--- config.mk ---
export PLATFORM = ihp-sg13g2
export DESIGN_NAME = ctrl_pipe_regs
export DESIGN_NICKNAME = d
export VERILOG_FILES = /design/src/rtl/ctrl_pipe_regs.sv
export SDC_FILE = /design/constraint.sdc
export NUM_CORES = 1
export LEC_CHECK = 0
export ABC_AREA = 1
export BUFFER_PORTS_ARGS = -buffer_cell sg13g2_buf_2
export CORE_ASPECT_RATIO = 0.7
export CORE_UTILIZATION = 54
export DETAILED_ROUTE_END_ITERATION = 8
export PLACE_DENSITY = 0.95
export SLEW_MARGIN = 20
export SYNTH_ARGS = -nofsm -noshare
export SYNTH_HDL_FRONTEND = slang
export SYNTH_SLANG_ARGS = --single-unit
--- constraint.sdc ---
create_clock -name clk -period 1.6 [get_ports clk]
set_input_delay 0.08 -clock clk [delete_from_list [all_inputs] [get_ports clk]]
set_output_delay 0.08 -clock clk [all_outputs]
set_load 0.1 [all_outputs]
--- src/rtl/ctrl_pipe_regs.sv ---
// Control-bundle pipeline registers (ID/EX, EX/MEM, MEM/WB) with load-use bubble insertion.
// Optional macro FWD_UNIT_EN adds EX-stage source tracking and forwarding-select outputs.
module ctrl_pipe_regs #(
    parameter int unsigned WB_W  = 2,
    parameter int unsigned M_W   = 3,
    parameter int unsigned EX_W  = 8,
    parameter int unsigned REG_W = 5
) (
    input  logic             clk,
    input  logic             rst,
    input  logic [WB_W-1:0]  id_wb,
    input  logic [M_W-1:0]   id_m,
    input  logic [EX_W-1:0]  id_ex,
    input  logic             id_valid,
    input  logic [REG_W-1:0] id_rs,
    input  logic [REG_W-1:0] id_rt,
    input  logic [REG_W-1:0] id_rd,
    input  logic             stall,
    input  logic             flush,
    output logic [EX_W-1:0]  ex_ex,
    output logic [M_W-1:0]   ex_m,
    output logic [WB_W-1:0]  ex_wb,
    output logic [M_W-1:0]   mem_m,
    output logic [WB_W-1:0]  mem_wb,
    output logic [WB_W-1:0]  wb_wb,
    output logic [REG_W-1:0] ex_dst,
    output logic [REG_W-1:0] mem_dst,
    output logic [REG_W-1:0] wb_dst,
    output logic             lu_stall
`ifdef FWD_UNIT_EN
    ,
    output logic [1:0]       fwd_a,
    output logic [1:0]       fwd_b
`endif
);

    localparam int unsigned REGDST_BIT   = 7;
    localparam int unsigned MEMREAD_BIT  = 1;
    localparam int unsigned REGWRITE_BIT = 1;

    logic [EX_W-1:0]  ex_ex_q,  ex_ex_d;
    logic [M_W-1:0]   ex_m_q,   ex_m_d;
    logic [WB_W-1:0]  ex_wb_q,  ex_wb_d;
    logic [REG_W-1:0] ex_dst_q, ex_dst_d;
    logic [M_W-1:0]   mem_m_q,  mem_m_d;
    logic [WB_W-1:0]  mem_wb_q, mem_wb_d;
    logic [REG_W-1:0] mem_dst_q, mem_dst_d;
    logic [WB_W-1:0]  wb_wb_q,  wb_wb_d;
    logic [REG_W-1:0] wb_dst_q, wb_dst_d;
`ifdef FWD_UNIT_EN
    logic [REG_W-1:0] ex_rs_q, ex_rs_d;
    logic [REG_W-1:0] ex_rt_q, ex_rt_d;
`endif

    // Load in EX whose destination feeds a source of the instruction in ID.
    always_comb begin
        lu_stall = ex_m_q[MEMREAD_BIT] && (ex_dst_q != '0) && id_valid &&
                   ((ex_dst_q == id_rs) || (ex_dst_q == id_rt));
    end

    // ID/EX: flush beats stall; stall beats bubble insertion.
    always_comb begin
        ex_ex_d  = ex_ex_q;
        ex_m_d   = ex_m_q;
        ex_wb_d  = ex_wb_q;
        ex_dst_d = ex_dst_q;
`ifdef FWD_UNIT_EN
        ex_rs_d  = ex_rs_q;
        ex_rt_d  = ex_rt_q;
`endif
        if (flush || (!stall && (lu_stall || !id_valid))) begin
            ex_ex_d  = '0;
            ex_m_d   = '0;
            ex_wb_d  = '0;
            ex_dst_d = '0;
`ifdef FWD_UNIT_EN
            ex_rs_d  = '0;
            ex_rt_d  = '0;
`endif
        end else if (!stall) begin
            ex_ex_d  = id_ex;
            ex_m_d   = id_m;
            ex_wb_d  = id_wb;
            ex_dst_d = id_ex[REGDST_BIT] ? id_rd : id_rt;
`ifdef FWD_UNIT_EN
            ex_rs_d  = id_rs;
            ex_rt_d  = id_rt;
`endif
        end
    end

    // EX/MEM and MEM/WB only freeze on a global stall; a flush lets the branch retire.
    always_comb begin
        mem_m_d   = mem_m_q;
        mem_wb_d  = mem_wb_q;
        mem_dst_d = mem_dst_q;
        wb_wb_d   = wb_wb_q;
        wb_dst_d  = wb_dst_q;
        if (!stall) begin
            mem_m_d   = ex_m_q;
            mem_wb_d  = ex_wb_q;
            mem_dst_d = ex_dst_q;
            wb_wb_d   = mem_wb_q;
            wb_dst_d  = mem_dst_q;
        end
    end

    always_ff @(posedge clk or posedge rst) begin
        if (rst) begin
            ex_ex_q   <= '0;
            ex_m_q    <= '0;
            ex_wb_q   <= '0;
            ex_dst_q  <= '0;
            mem_m_q   <= '0;
            mem_wb_q  <= '0;
            mem_dst_q <= '0;
            wb_wb_q   <= '0;
            wb_dst_q  <= '0;
`ifdef FWD_UNIT_EN
            ex_rs_q   <= '0;
            ex_rt_q   <= '0;
`endif
        end else begin
            ex_ex_q   <= ex_ex_d;
            ex_m_q    <= ex_m_d;
            ex_wb_q   <= ex_wb_d;
            ex_dst_q  <= ex_dst_d;
            mem_m_q   <= mem_m_d;
            mem_wb_q  <= mem_wb_d;
            mem_dst_q <= mem_dst_d;
            wb_wb_q   <= wb_wb_d;
            wb_dst_q  <= wb_dst_d;
`ifdef FWD_UNIT_EN
            ex_rs_q   <= ex_rs_d;
            ex_rt_q   <= ex_rt_d;
`endif
        end
    end

`ifdef FWD_UNIT_EN
    // Forwarding selects: the younger EX/MEM result takes precedence over MEM/WB.
    always_comb begin
        fwd_a = 2'b00;
        fwd_b = 2'b00;
        if (mem_wb_q[REGWRITE_BIT] && (mem_dst_q != '0) && (mem_dst_q == ex_rs_q)) begin
            fwd_a = 2'b10;
        end else if (wb_wb_q[REGWRITE_BIT] && (wb_dst_q != '0) && (wb_dst_q == ex_rs_q)) begin
            fwd_a = 2'b01;
        end
        if (mem_wb_q[REGWRITE_BIT] && (mem_dst_q != '0) && (mem_dst_q == ex_rt_q)) begin
            fwd_b = 2'b10;
        end else if (wb_wb_q[REGWRITE_BIT] && (wb_dst_q != '0) && (wb_dst_q == ex_rt_q)) begin
            fwd_b = 2'b01;
        end
    end
`endif

    assign ex_ex   = ex_ex_q;
    assign ex_m    = ex_m_q;
    assign ex_wb   = ex_wb_q;
    assign ex_dst  = ex_dst_q;
    assign mem_m   = mem_m_q;
    assign mem_wb  = mem_wb_q;
    assign mem_dst = mem_dst_q;
    assign wb_wb   = wb_wb_q;
    assign wb_dst  = wb_dst_q;

endmodule

### Word level (Yosys, flattened, before mapping)

Index checks and enable logic that the tools add are counted.

| word-level totals | value |
|---|---|
| logic and storage cells | 31 |
| bits of input ports | 33 |
| register bits after elaboration | 35 |
| output and inout bits | 36 |

| cells by class | value |
|---|---|
| reductions and logical operators | 10 |
| multiplexer cells | 9 |
| eq/ne operators | 3 |

Operators by type and width:

| kind | count |
|---|---|
| $mux 8 | 2 |
| $mux 5 | 3 |
| $eq 5x5->1 | 2 |
| $mux 3 | 2 |
| $reduce_bool 5->1 | 1 |
| $logic_and 1x1->1 | 4 |
| $mux 2 | 2 |
| $logic_or 1x1->1 | 3 |
| $logic_not 1->1 | 2 |
| $ne 2x1->1 const B | 1 |

### Longest topological paths before layout

Gate-level depths: netlist of run 1.

| logic depth | value |
|---|---|
| depth after elaboration | 8 |
| gate-level depth with buffers | 9 |
| depth with buffers taken out | 8 |

### Least setup slack after synthesis of run 1

OpenSTA, ideal clock, no wires.

| path | value |
|---|---|
| path type | register to output |
| from | register ex_dst_q[0] (netlist: ex_dst[0]) |
| to | output lu_stall |
| stages on the path, launching flop included | 9 |
| slack | 0.105 ns |
| data arrival time | 1.415 ns |
| buffers on the path | 1 |
| required time | 1.520 ns |
| cells stage by stage | dfrbpq_1 -> xnor2_1 -> nand2_1 -> nor2_1 -> nand2_1 -> nand2_2 -> nand2_2 -> buf_8 -> inv_1 |

| between the ends | value |
|---|---|
| word-level cells in the longest chain between the ends | 4 |
| elaborated cells between the ends (all ways) | 7 |
| classes of those cells | 2 x eq/ne; 5 x reduce/logical |

RTL lines:

| element | line | text |
|---|---|---|
| start: declaration | 44 | `logic [REG_W-1:0] ex_dst_q, ex_dst_d;` |
| start signal: assignment | 127 | `ex_dst_q <= ex_dst_d;` |
| $reduce_bool 5->1 | 57 | `lu_stall = ex_m_q[MEMREAD_BIT] && (ex_dst_q != '0) && id_valid &&` |
| $logic_and 1x1->1 (2 in a row) | 57 |  |
| $logic_and 1x1->1 * | 57 |  |
| end: declaration | 29 | `output logic lu_stall` |

Every way passes the cells marked *; elsewhere a longest branch is shown, timed or not.

### Worst setup path after layout of run 1

| path | value |
|---|---|
| from | register ex_dst_q[4] (netlist: ex_dst[4]) |
| to | output lu_stall |

The elaborated chain is that of the path after synthesis.

==> results_dict.tcl, run 1 <==
set metrics [dict create \
    status "finished clean" \
    critPathCaptureType "primary output" \
    yosysMostFrequentCell "nand2_1" \
    clock_latency_ns 0.22 \
    netlist_instances 179 \
    boundaryPins 69 \
    slew_violations 0 \
    htree_levels 3 \
    start_util_pct 57.2 \
    netlist_area_sq_um 3120 \
    viasPerCell 5.21 \
    tightest_slew_ns 0.223 \
    worstPathArrival_ns 1.20 \
    cts_hold_buffers 0 \
    cts_buffer_depth 2 \
    synth_nets 212 \
    firstDrtPassIters 4 \
    fin_nets 301 \
    crit_type "flip-flop to primary output" \
    die_h_um 98.6 \
    via_count 1413 \
    tapCellCount 0 \
    critPathTopFamily "simple AND/OR/NAND/NOR gates" \
    dr_wl_metal4_um 137 \
    worst-path-buf-inv 2 \
    portBuffers 68 \
    antenna_found_initial 0 \
    relSlewSlack_pct 91.1 \
    antenna_left 0 \
    die_area_sq_um 12400 \
    holdWs_ns 0.0966 \
    numCtsBuffers 9 \
    synth.largest_area_cell "dfrbpq_1" \
    stdcell_area_sq_um 3900 \
    ir_drop_uv 4230 \
    finalCriticalPeriod_ns 1.28 \
    tritoncts "done" \
    drv_fanout 0 \
    final_hold_viol_count 0 \
    cts-root-buf "buf_4" \
    fin_skew_ns 0.00475 \
    worstPathMaxFanout 6 \
    start_kind "flip-flop" \
    cts_resized 0 \
    grt_start_max_net_pins 9 \
    worstPathRequired_ns 1.52 \
    metal3WireLength_um 2760 \
    cp_slowest_stage_delay_ns 0.26 \
    final.setup.tns_ns 0 \
    synth_seq_cells 35 \
    syn2layout_area_growth_pct 25.1 \
    hpwl_um 4930 \
    path_cells "xnor2_1 > nand2_1 > nor2_1 > nand2_1 > nand2_2 > nand2_2 > inv_1 > buf_2" \
    dr.first_iter.drc_count 73 \
    synthFlopType "dfrbpq_1" \
    yosysUniqueCellTypes 18 \
    clkSlewWorstSetupHoldPaths_ns 0.04 \
    yosysTopAreaCellShare_pct 54.9 \
    place_congestion 0.515 \
    rows 16 \
    place_area_sq_um 3740 \
    hold_path_class "input pin to flip-flop" \
    wirelength_um 6090 \
    die_x_um 126 \
    grt_remaining_overflow 0 \
    yosysWarnings 1 \
    cap_violations 0 \
    grtUsageTotal_pct 7.11 \
    core_area_sq_um 5460 \
    p_total_mw 2.10 \
    fmax_mhz 782 \
    p_per_area_nw_per_um2 537 \
    power_leakage_nw 123 \
    drc_errors 0 \
    metal2Wirelength_um 3180 \
    synth_area_leaders "dfrbpq_1 (55%), nand2_1 (10%), mux2_1 (7.6%), nand3_1 (5.5%), nor2b_1 (3.8%)" \
    grt_pass1_vias 1504 \
    fin_util_pct 71.5 \
    ys_top_cells_by_count "nand2_1 (45), dfrbpq_1 (35), nand3_1 (19)" \
    setup_viol 0 \
    postCtsSetupBuffers 0 \
    grt_setup_unrepaired "no" \
    antenna_cells 0 \
    wl_per_cell_um 22.5 \
    slowest_stage "dfrbpq_1" \
    fillers 245 \
    synth_seq_area_share_pct 54.9 \
    avgSynthCellArea_sq_um 17.4 \
    clock_sinks 35 \
    drive_gt1_share_pct 30.3 \
    grt_pass1_wl_um 9570 \
    post-route-period-util_pct 79.9 \
]
==> metal layers <==
metal / GRT usage (%) / share of wire, %
Metal2: 17.7 / 52
Metal3: 11.4 / 45
Metal4: 0.278 / 2.3
Metal5: 0 / 0.016
==> power by group <==
part           internal [mW]  switching (mW)
clock                  0.215           0.200
combinational          0.108           0.288
sequential              1.26          0.0285
total                   1.58           0.517
==> placed cells by master, fill, tap and decap left out, drive strengths merged <==
| cell | count |
|---|---|
| a21oi | 5 |
| buf | 95 |
| dfrbpq | 35 |
| inv | 18 |
| mux2 | 13 |
| nand2 | 47 |
| nand3 | 19 |
| nor2 | 4 |
| nor2b | 14 |
| nor3 | 2 |
| o21ai | 9 |
| xnor2 | 7 |
| xor2 | 3 |
==> per-stage QoR <==
step,setup WS [ns],instances
2_1_floorplan,0.105,179
3_3_place_gp,0.530,257
3_5_place_dp,0.485,257
4_1_cts,0.297,271
5_1_grt,0.178,271
6_report,0.321,271
==> final cells by class <==
class                           instances  area [sq um]  share of cell area [%]
Clock inverter                          5          27.2                   0.697
Inverter                               13          70.8                    1.81
Multi-Input combinational cell        123          1210                    31.0
Clock buffer                            9           131                    3.35
Sequential cell                        35          1710                    43.9
Timing Repair Buffer                   86           749                    19.2
==> worst min-delay path, cell delays in order <==
cell and delay, ns:
buf_2 0.05, nor2b_1 0.06, nand3_1 0.04, nand2_1 0.04
==> logic make-up (layout without fill, tap and decap cells) <==
family	Yosys count	in the layout	share of synthesized area, %
AOI/OAI and AO/OA	14	14	4.07
xor gates and xnor gates	10	10	4.65
buffers and inverters	21	113	6.28
DFF	35	35	54.9
muxes	13	13	7.56
and+or+nand+nor	86	86	22.5
==> sequential cells by signal, indices dropped and copies added, names as in the netlist <==
register and flops:
ex_ex 8, wb_wb 2, wb_dst 5, mem_dst 5
ex_wb 2, mem_wb 2, ex_m 3, mem_m 3
ex_dst 5
==> path summary, 6_finish.rpt <==
kind / from / to / slack [ns] / cells after the start
min in group asynchronous: rst / mem_m[0]$_DFFE_PP0N_ / 0.17 / 2
worst max-delay path: ex_dst[4]$_DFFE_PP0P_ / lu_stall / 0.32 / 8
worst max register to register: ex_dst[4]$_DFFE_PP0P_ / ex_ex[4]$_DFFE_PP0P_ / 0.49 / 9
max in group asynchronous: rst / ex_ex[5]$_DFFE_PP0P_ / 0.97 / 4
worst min-delay path: id_ex[0] / ex_ex[0]$_DFFE_PP0P_ / 0.1 / 4
worst min register to register: mem_m[1]$_DFFE_PP0N_ / mem_m[1]$_DFFE_PP0N_ / 0.30 / 2
(Power assumes the default switching activity.)
==> run 2, diff against run 1 <==
Settings changed: CORE_UTILIZATION 54 to 50, PLACE_DENSITY 0.95 to 0.9.
Clock period 1.6 ns to 1.24 ns, I/O delays scaled along.
==> results_dict.tcl, run 2 (same netlist as run 1, synthesis figures left out) <==
set metrics [dict create \
    status "finished clean" \
    fmax_mhz 871 \
    stdcell_area_sq_um 4040 \
    slowest_stage "dfrbpq_2" \
    dr.first_iter.drc_count 82 \
    boundaryPins 69 \
    drive_gt1_share_pct 33.7 \
    power_leakage_nw 152 \
    dp_cells 256 \
    min_to "ex_ex[1]$_DFFE_PP0P_" \
    die_area_sq_um 13100 \
    start_util_pct 51.6 \
    clock_sinks 35 \
    path_cells "xnor2_1 > nand2_1 > nor2_1 > nand2_1 > nand2_2 > nand2_2 > buf_8 > inv_2 > buf_16" \
    worstPathRequired_ns 1.18 \
    mostFrequentLayoutCell "buf_2" \
    fin_ws_ns 0.0917 \
    cts_buffer_depth 2 \
    via_count 1388 \
    fin_util_pct 66.9 \
    rows 17 \
    tapCellCount 0 \
    post-route-period-util_pct 92.6 \
    grtUsageTotal_pct 6.61 \
    largest_reg_flops 8 \
    viasPerCell 4.97 \
    wirelength_um 6170 \
    tightest_slew_ns 0.219 \
    numCtsBuffers 9 \
    cp_slowest_stage_delay_ns 0.22 \
    metal2Wirelength_um 3460 \
    core_area_sq_um 6050 \
    clkSlewWorstSetupHoldPaths_ns 0.04 \
    syn2layout_area_growth_pct 29.6 \
    antenna_found_initial 0 \
    cts-root-buf "buf_4" \
    drv_fanout 0 \
    place_ws_ns 0.177 \
    r2r_slack_ns 0.13 \
    min_from "id_ex[1]" \
    hpwl_um 4990 \
    fin_nets 307 \
    critPathCaptureType "primary output" \
    grt_pass1_wl_um 9540 \
    firstDrtPassIters 4 \
    finalCriticalPeriod_ns 1.15 \
    die_x_um 129 \
    dr_wl_metal4_um 129 \
    grt_pass1_vias 1472 \
    cts_hold_buffers 0 \
    hold_path_class "input pin to flip-flop" \
    worstReg2RegEnd "ex_dst[3]$_DFFE_PP0P_" \
    worstHoldPathCells 4 \
    grt_remaining_overflow 0 \
    critPathTopFamily "simple AND/OR/NAND/NOR gates" \
    die_h_um 101 \
    p_per_area_nw_per_um2 676 \
    ir_drop_uv 4800 \
    holdWs_ns 0.0791 \
    final_cells 279 \
    worst-path-buf-inv 3 \
    worstPathMaxFanout 5 \
    htree_levels 3 \
    setup_viol 0 \
    grt_start_max_net_pins 9 \
    antenna_left 0 \
    tritoncts "done" \
    place_area_sq_um 3800 \
    fin_skew_ns 0.00514 \
    final_hold_viol_count 0 \
    p_total_mw 2.73 \
    worstPathArrival_ns 1.09 \
    final.setup.tns_ns 0 \
    r2r_start "ex_dst[3]$_DFFE_PP0P_" \
    reg2reg_depth 9 \
    drc_errors 0 \
    wl_per_cell_um 22.1 \
    metal3WireLength_um 2580 \
    start_kind "flip-flop" \
    place_congestion 0.491 \
    slew_violations 0 \
    relSlewSlack_pct 91.3 \
    crit_type "flip-flop to primary output" \
    clock_latency_ns 0.22 \
    cap_violations 0 \
    antenna_cells 0 \
    final_cell_mix "buf_2 (70), nand2_1 (45), dfrbpq_1 (29)" \
    portBuffers 68 \
]
## run 2: changes by cell type in the layout (fill, tap and decap cells not counted)
cell      before  now
buf_1         17   21
buf_2         69   70
dfrbpq_1      35   29
buf_4          9   10
dfrbpq_2       0    6
buf_8          0    1
nor3_2         0    1
inv_2          0    1
nor3_1         2    1
buf_16         0    1
inv_1         18   17
## run 2: per-layer routing
metal / global-route usage, % / share of wire (%) / vias up
Metal5: 0 / 0 / -
Metal4: 0 / 2.1 / 0
Metal3: 10.1 / 42 / 21
Metal2: 16.9 / 56 / 570
Metal1: - / - / 797
## run 2: worst max path at each step
stage	from	endpoint	cells past startpoint
2_1_floorplan	ex_dst[4]$_DFFE_PP0P_	lu_stall	8
3_3_place_gp	ex_dst[2]$_DFFE_PP0P_	ex_ex[0]$_DFFE_PP0P_	9
3_5_place_dp	ex_dst[4]$_DFFE_PP0P_	ex_wb[0]$_DFFE_PP0P_	8
4_1_cts	ex_dst[4]$_DFFE_PP0P_	lu_stall	9
5_1_grt	ex_dst[4]$_DFFE_PP0P_	ex_dst[3]$_DFFE_PP0P_	9
6_report	ex_dst[4]$_DFFE_PP0P_	lu_stall	9
## run 2: tightest hold or removal path, delay by kind of cell
family	cells	cell delay, ns
buffers and inverters	1	0.06
and+or+nand+nor	3	0.14
## run 2: area by class of cell
type	count	area [sq um]
clock buffers	11	145
clock inverters	5	27.2
fillers	303	2000
inverters	13	72.6
multi-input cells	123	1220
flip-flops and latches	35	1730
repair buffers	92	856
## run 2: timing repair
item,4_1_cts,5_1_grt
setup buffers,0,7
setup endpoints to repair,1,1
gates resized for setup,1,3
pin swaps,0,2
## run 2: power by group
part,total (mW),internal [mW],switching (mW)
clock network,0.552,0.296,0.257
logic,0.519,0.143,0.376
registers,1.66,1.63,0.0351
==> run 3, diff against run 2 <==
==> constraint.sdc (replaced) <==
create_clock -name clk -period 1.24 [get_ports clk]
set_input_delay 0.248 -clock clk [delete_from_list [all_inputs] [get_ports clk]]
set_output_delay 0.248 -clock clk [all_outputs]
set_load 0.1 [all_outputs]
==> results_dict.tcl, run 3 (same netlist as run 1, synthesis figures left out) <==
set metrics [dict create \
    path_cells "buf_1 > xor2_1 > nor2_1 > nand2_1 > nand2_2 > nand2_2 > inv_8 > buf_16" \
    min_from "id_ex[2]" \
    worst-path-buf-inv 3 \
    numCtsBuffers 9 \
    fin_ws_ns -0.0312 \
    p_per_area_nw_per_um2 672 \
    grt_start_max_net_pins 9 \
    register_area_sq_um 1730 \
    place_ws_ns 0.0304 \
    antenna_left 0 \
    drc_errors 0 \
    status "complete, but fails checks" \
    tightest_slew_ns 0.238 \
    path_depth 8 \
    wirelength_um 6170 \
    timing.critical_path.mode_cell "nand2_2" \
    tritoncts "done" \
    boundaryPins 69 \
    p_seq_share_pct 60.5 \
    tapCellCount 0 \
    multi_input_area_sq_um 1210 \
    r2r_slack_ns 0.09 \
    grt_setup_unrepaired "yes" \
    stdcell_area_sq_um 4080 \
    fin_nets 313 \
    start_util_pct 51.6 \
    wl_per_cell_um 21.6 \
    critPathCaptureType "primary output" \
    power_leakage_nw 152 \
    cp_slowest_stage_delay_ns 0.21 \
    viasPerCell 5.09 \
    crit_type "flip-flop to primary output" \
    antenna_found_initial 0 \
    portBuffers 68 \
    min_to "ex_ex[2]$_DFFE_PP0P_" \
    clkSlewWorstSetupHoldPaths_ns 0.04 \
    clkPwrFrac_pct 20.4 \
    grt_remaining_overflow 0 \
    grtUsageTotal_pct 6.63 \
    via_count 1450 \
    slowest_stage "dfrbpq_2" \
    holdWs_ns 0.260 \
    grt_pass1_vias 1523 \
    comb_power_share_pct 19.0 \
    slew_violations 0 \
    die_x_um 129 \
    cts_buffer_depth 2 \
    post-route-period-util_pct 103 \
    drv_fanout 0 \
    start_kind "flip-flop" \
    firstDrtPassIters 4 \
    worstPathArrival_ns 1.02 \
    fillers 287 \
    largest_reg_flops 8 \
    cts_hold_buffers 0 \
    hold_path_class "input pin to flip-flop" \
    critPathTopFamily "simple AND/OR/NAND/NOR gates" \
    worstPathMaxFanout 5 \
    clock_sinks 35 \
    reg2reg_depth 10 \
    place_area_sq_um 3840 \
    cts-root-buf "buf_4" \
    fmax_mhz 787 \
    mostFrequentLayoutCell "buf_2" \
    final_cell_mix "buf_2 (69), nand2_1 (45), dfrbpq_1 (29)" \
    hpwl_um 4900 \
    worstPathRequired_ns 0.99 \
    syn2layout_area_growth_pct 30.8 \
    htree_levels 3 \
    worstHoldPathCells 4 \
    final_hold_viol_count 0 \
    cap_violations 0 \
    clock_latency_ns 0.22 \
    grt_pass1_wl_um 9450 \
    worstReg2RegEnd "ex_ex[5]$_DFFE_PP0P_" \
    fin_util_pct 67.5 \
    relSlewSlack_pct 90.5 \
    fin_skew_ns 0.00527 \
    antenna_cells 0 \
    rows 17 \
    netSwitchingFraction_pct 24.6 \
    die_area_sq_um 13100 \
    internal-power_mw 2.07 \
    drive_gt1_share_pct 32.3 \
    violations "negative setup slack" \
    p_switching_mw 0.676 \
    finalCriticalPeriod_ns 1.27 \
    core_area_sq_um 6050 \
    dr.first_iter.drc_count 41 \
    setup_viol 1 \
    die_h_um 101 \
    place_congestion 0.499 \
    ir_drop_uv 6800 \
    r2r_start "ex_dst[2]$_DFFE_PP0P_" \
]
run 3: cell types whose count changed in the layout (fill, tap and decap cells not counted), sizes merged:
cell  before  now
buf      103  109
run 3: stage by stage:
stage                     power (mW)  std cells  setup TNS (ns)
after floorplan                 2.07        179               0
after global placement          2.19        260               0
after detailed placement        2.20        260               0
after CTS                       2.76        281         -0.0384
after global routing            2.85        285          -0.112
final                           2.74        285         -0.0312
run 3: tightest hold or removal path: stages:
cell and delay (ns):
buf_2 0.05, nor2b_1 0.06, nand3_1 0.04, nand2_1 0.04
run 3: area by class of cell:
class / count / area share, %
inverters: 13 / 2.05
repair buffers: 98 / 21.8
flip-flops and latches: 35 / 42.3
multi-input cells: 123 / 29.7
clock buffers: 11 / 3.56
clock inverters: 5 / 0.667
run 3: layer usage:
layer   wire length, um  up-vias  track usage (%)
Metal5                0        -                0
Metal4              100        0                0
Metal3             2730       23             10.6
Metal2             3340      620             16.4
Metal1                -      807                -
run 3: how the worst max path moves through the flow:
stage / slack [ns] / endpoint / start
finish: -0.03 / lu_stall / ex_dst[2]$_DFFE_PP0P_
global route: -0.11 / lu_stall / ex_dst[2]$_DFFE_PP0P_
CTS: -0.04 / lu_stall / ex_dst[2]$_DFFE_PP0P_
detailed placement: 0.03 / ex_ex[5]$_DFFE_PP0P_ / id_rt[3]
global placement: 0.1 / ex_ex[2]$_DFFE_PP0P_ / id_rs[4]
floorplan: 0.01 / lu_stall / ex_dst[4]$_DFFE_PP0P_
run 3: power groups by stage:
| stage | Sequential (mW) | Clock (mW) | Combinational, mW |
|---|---|---|---|
| after global routing | 1.67 | 0.635 | 0.549 |
| after global placement | 1.68 | 0 | 0.510 |
| after floorplan | 1.94 | 0 | 0.132 |
| after detailed placement | 1.68 | 0 | 0.516 |
| final | 1.66 | 0.561 | 0.522 |
| after CTS | 1.66 | 0.577 | 0.521 |
run 3: what timing repair did:
item                       4_1_cts  5_1_grt
gates resized for setup          0        2
pin swaps                        1        1
setup endpoints to repair        1        9
setup buffers                    5        4
cloned                           0        0
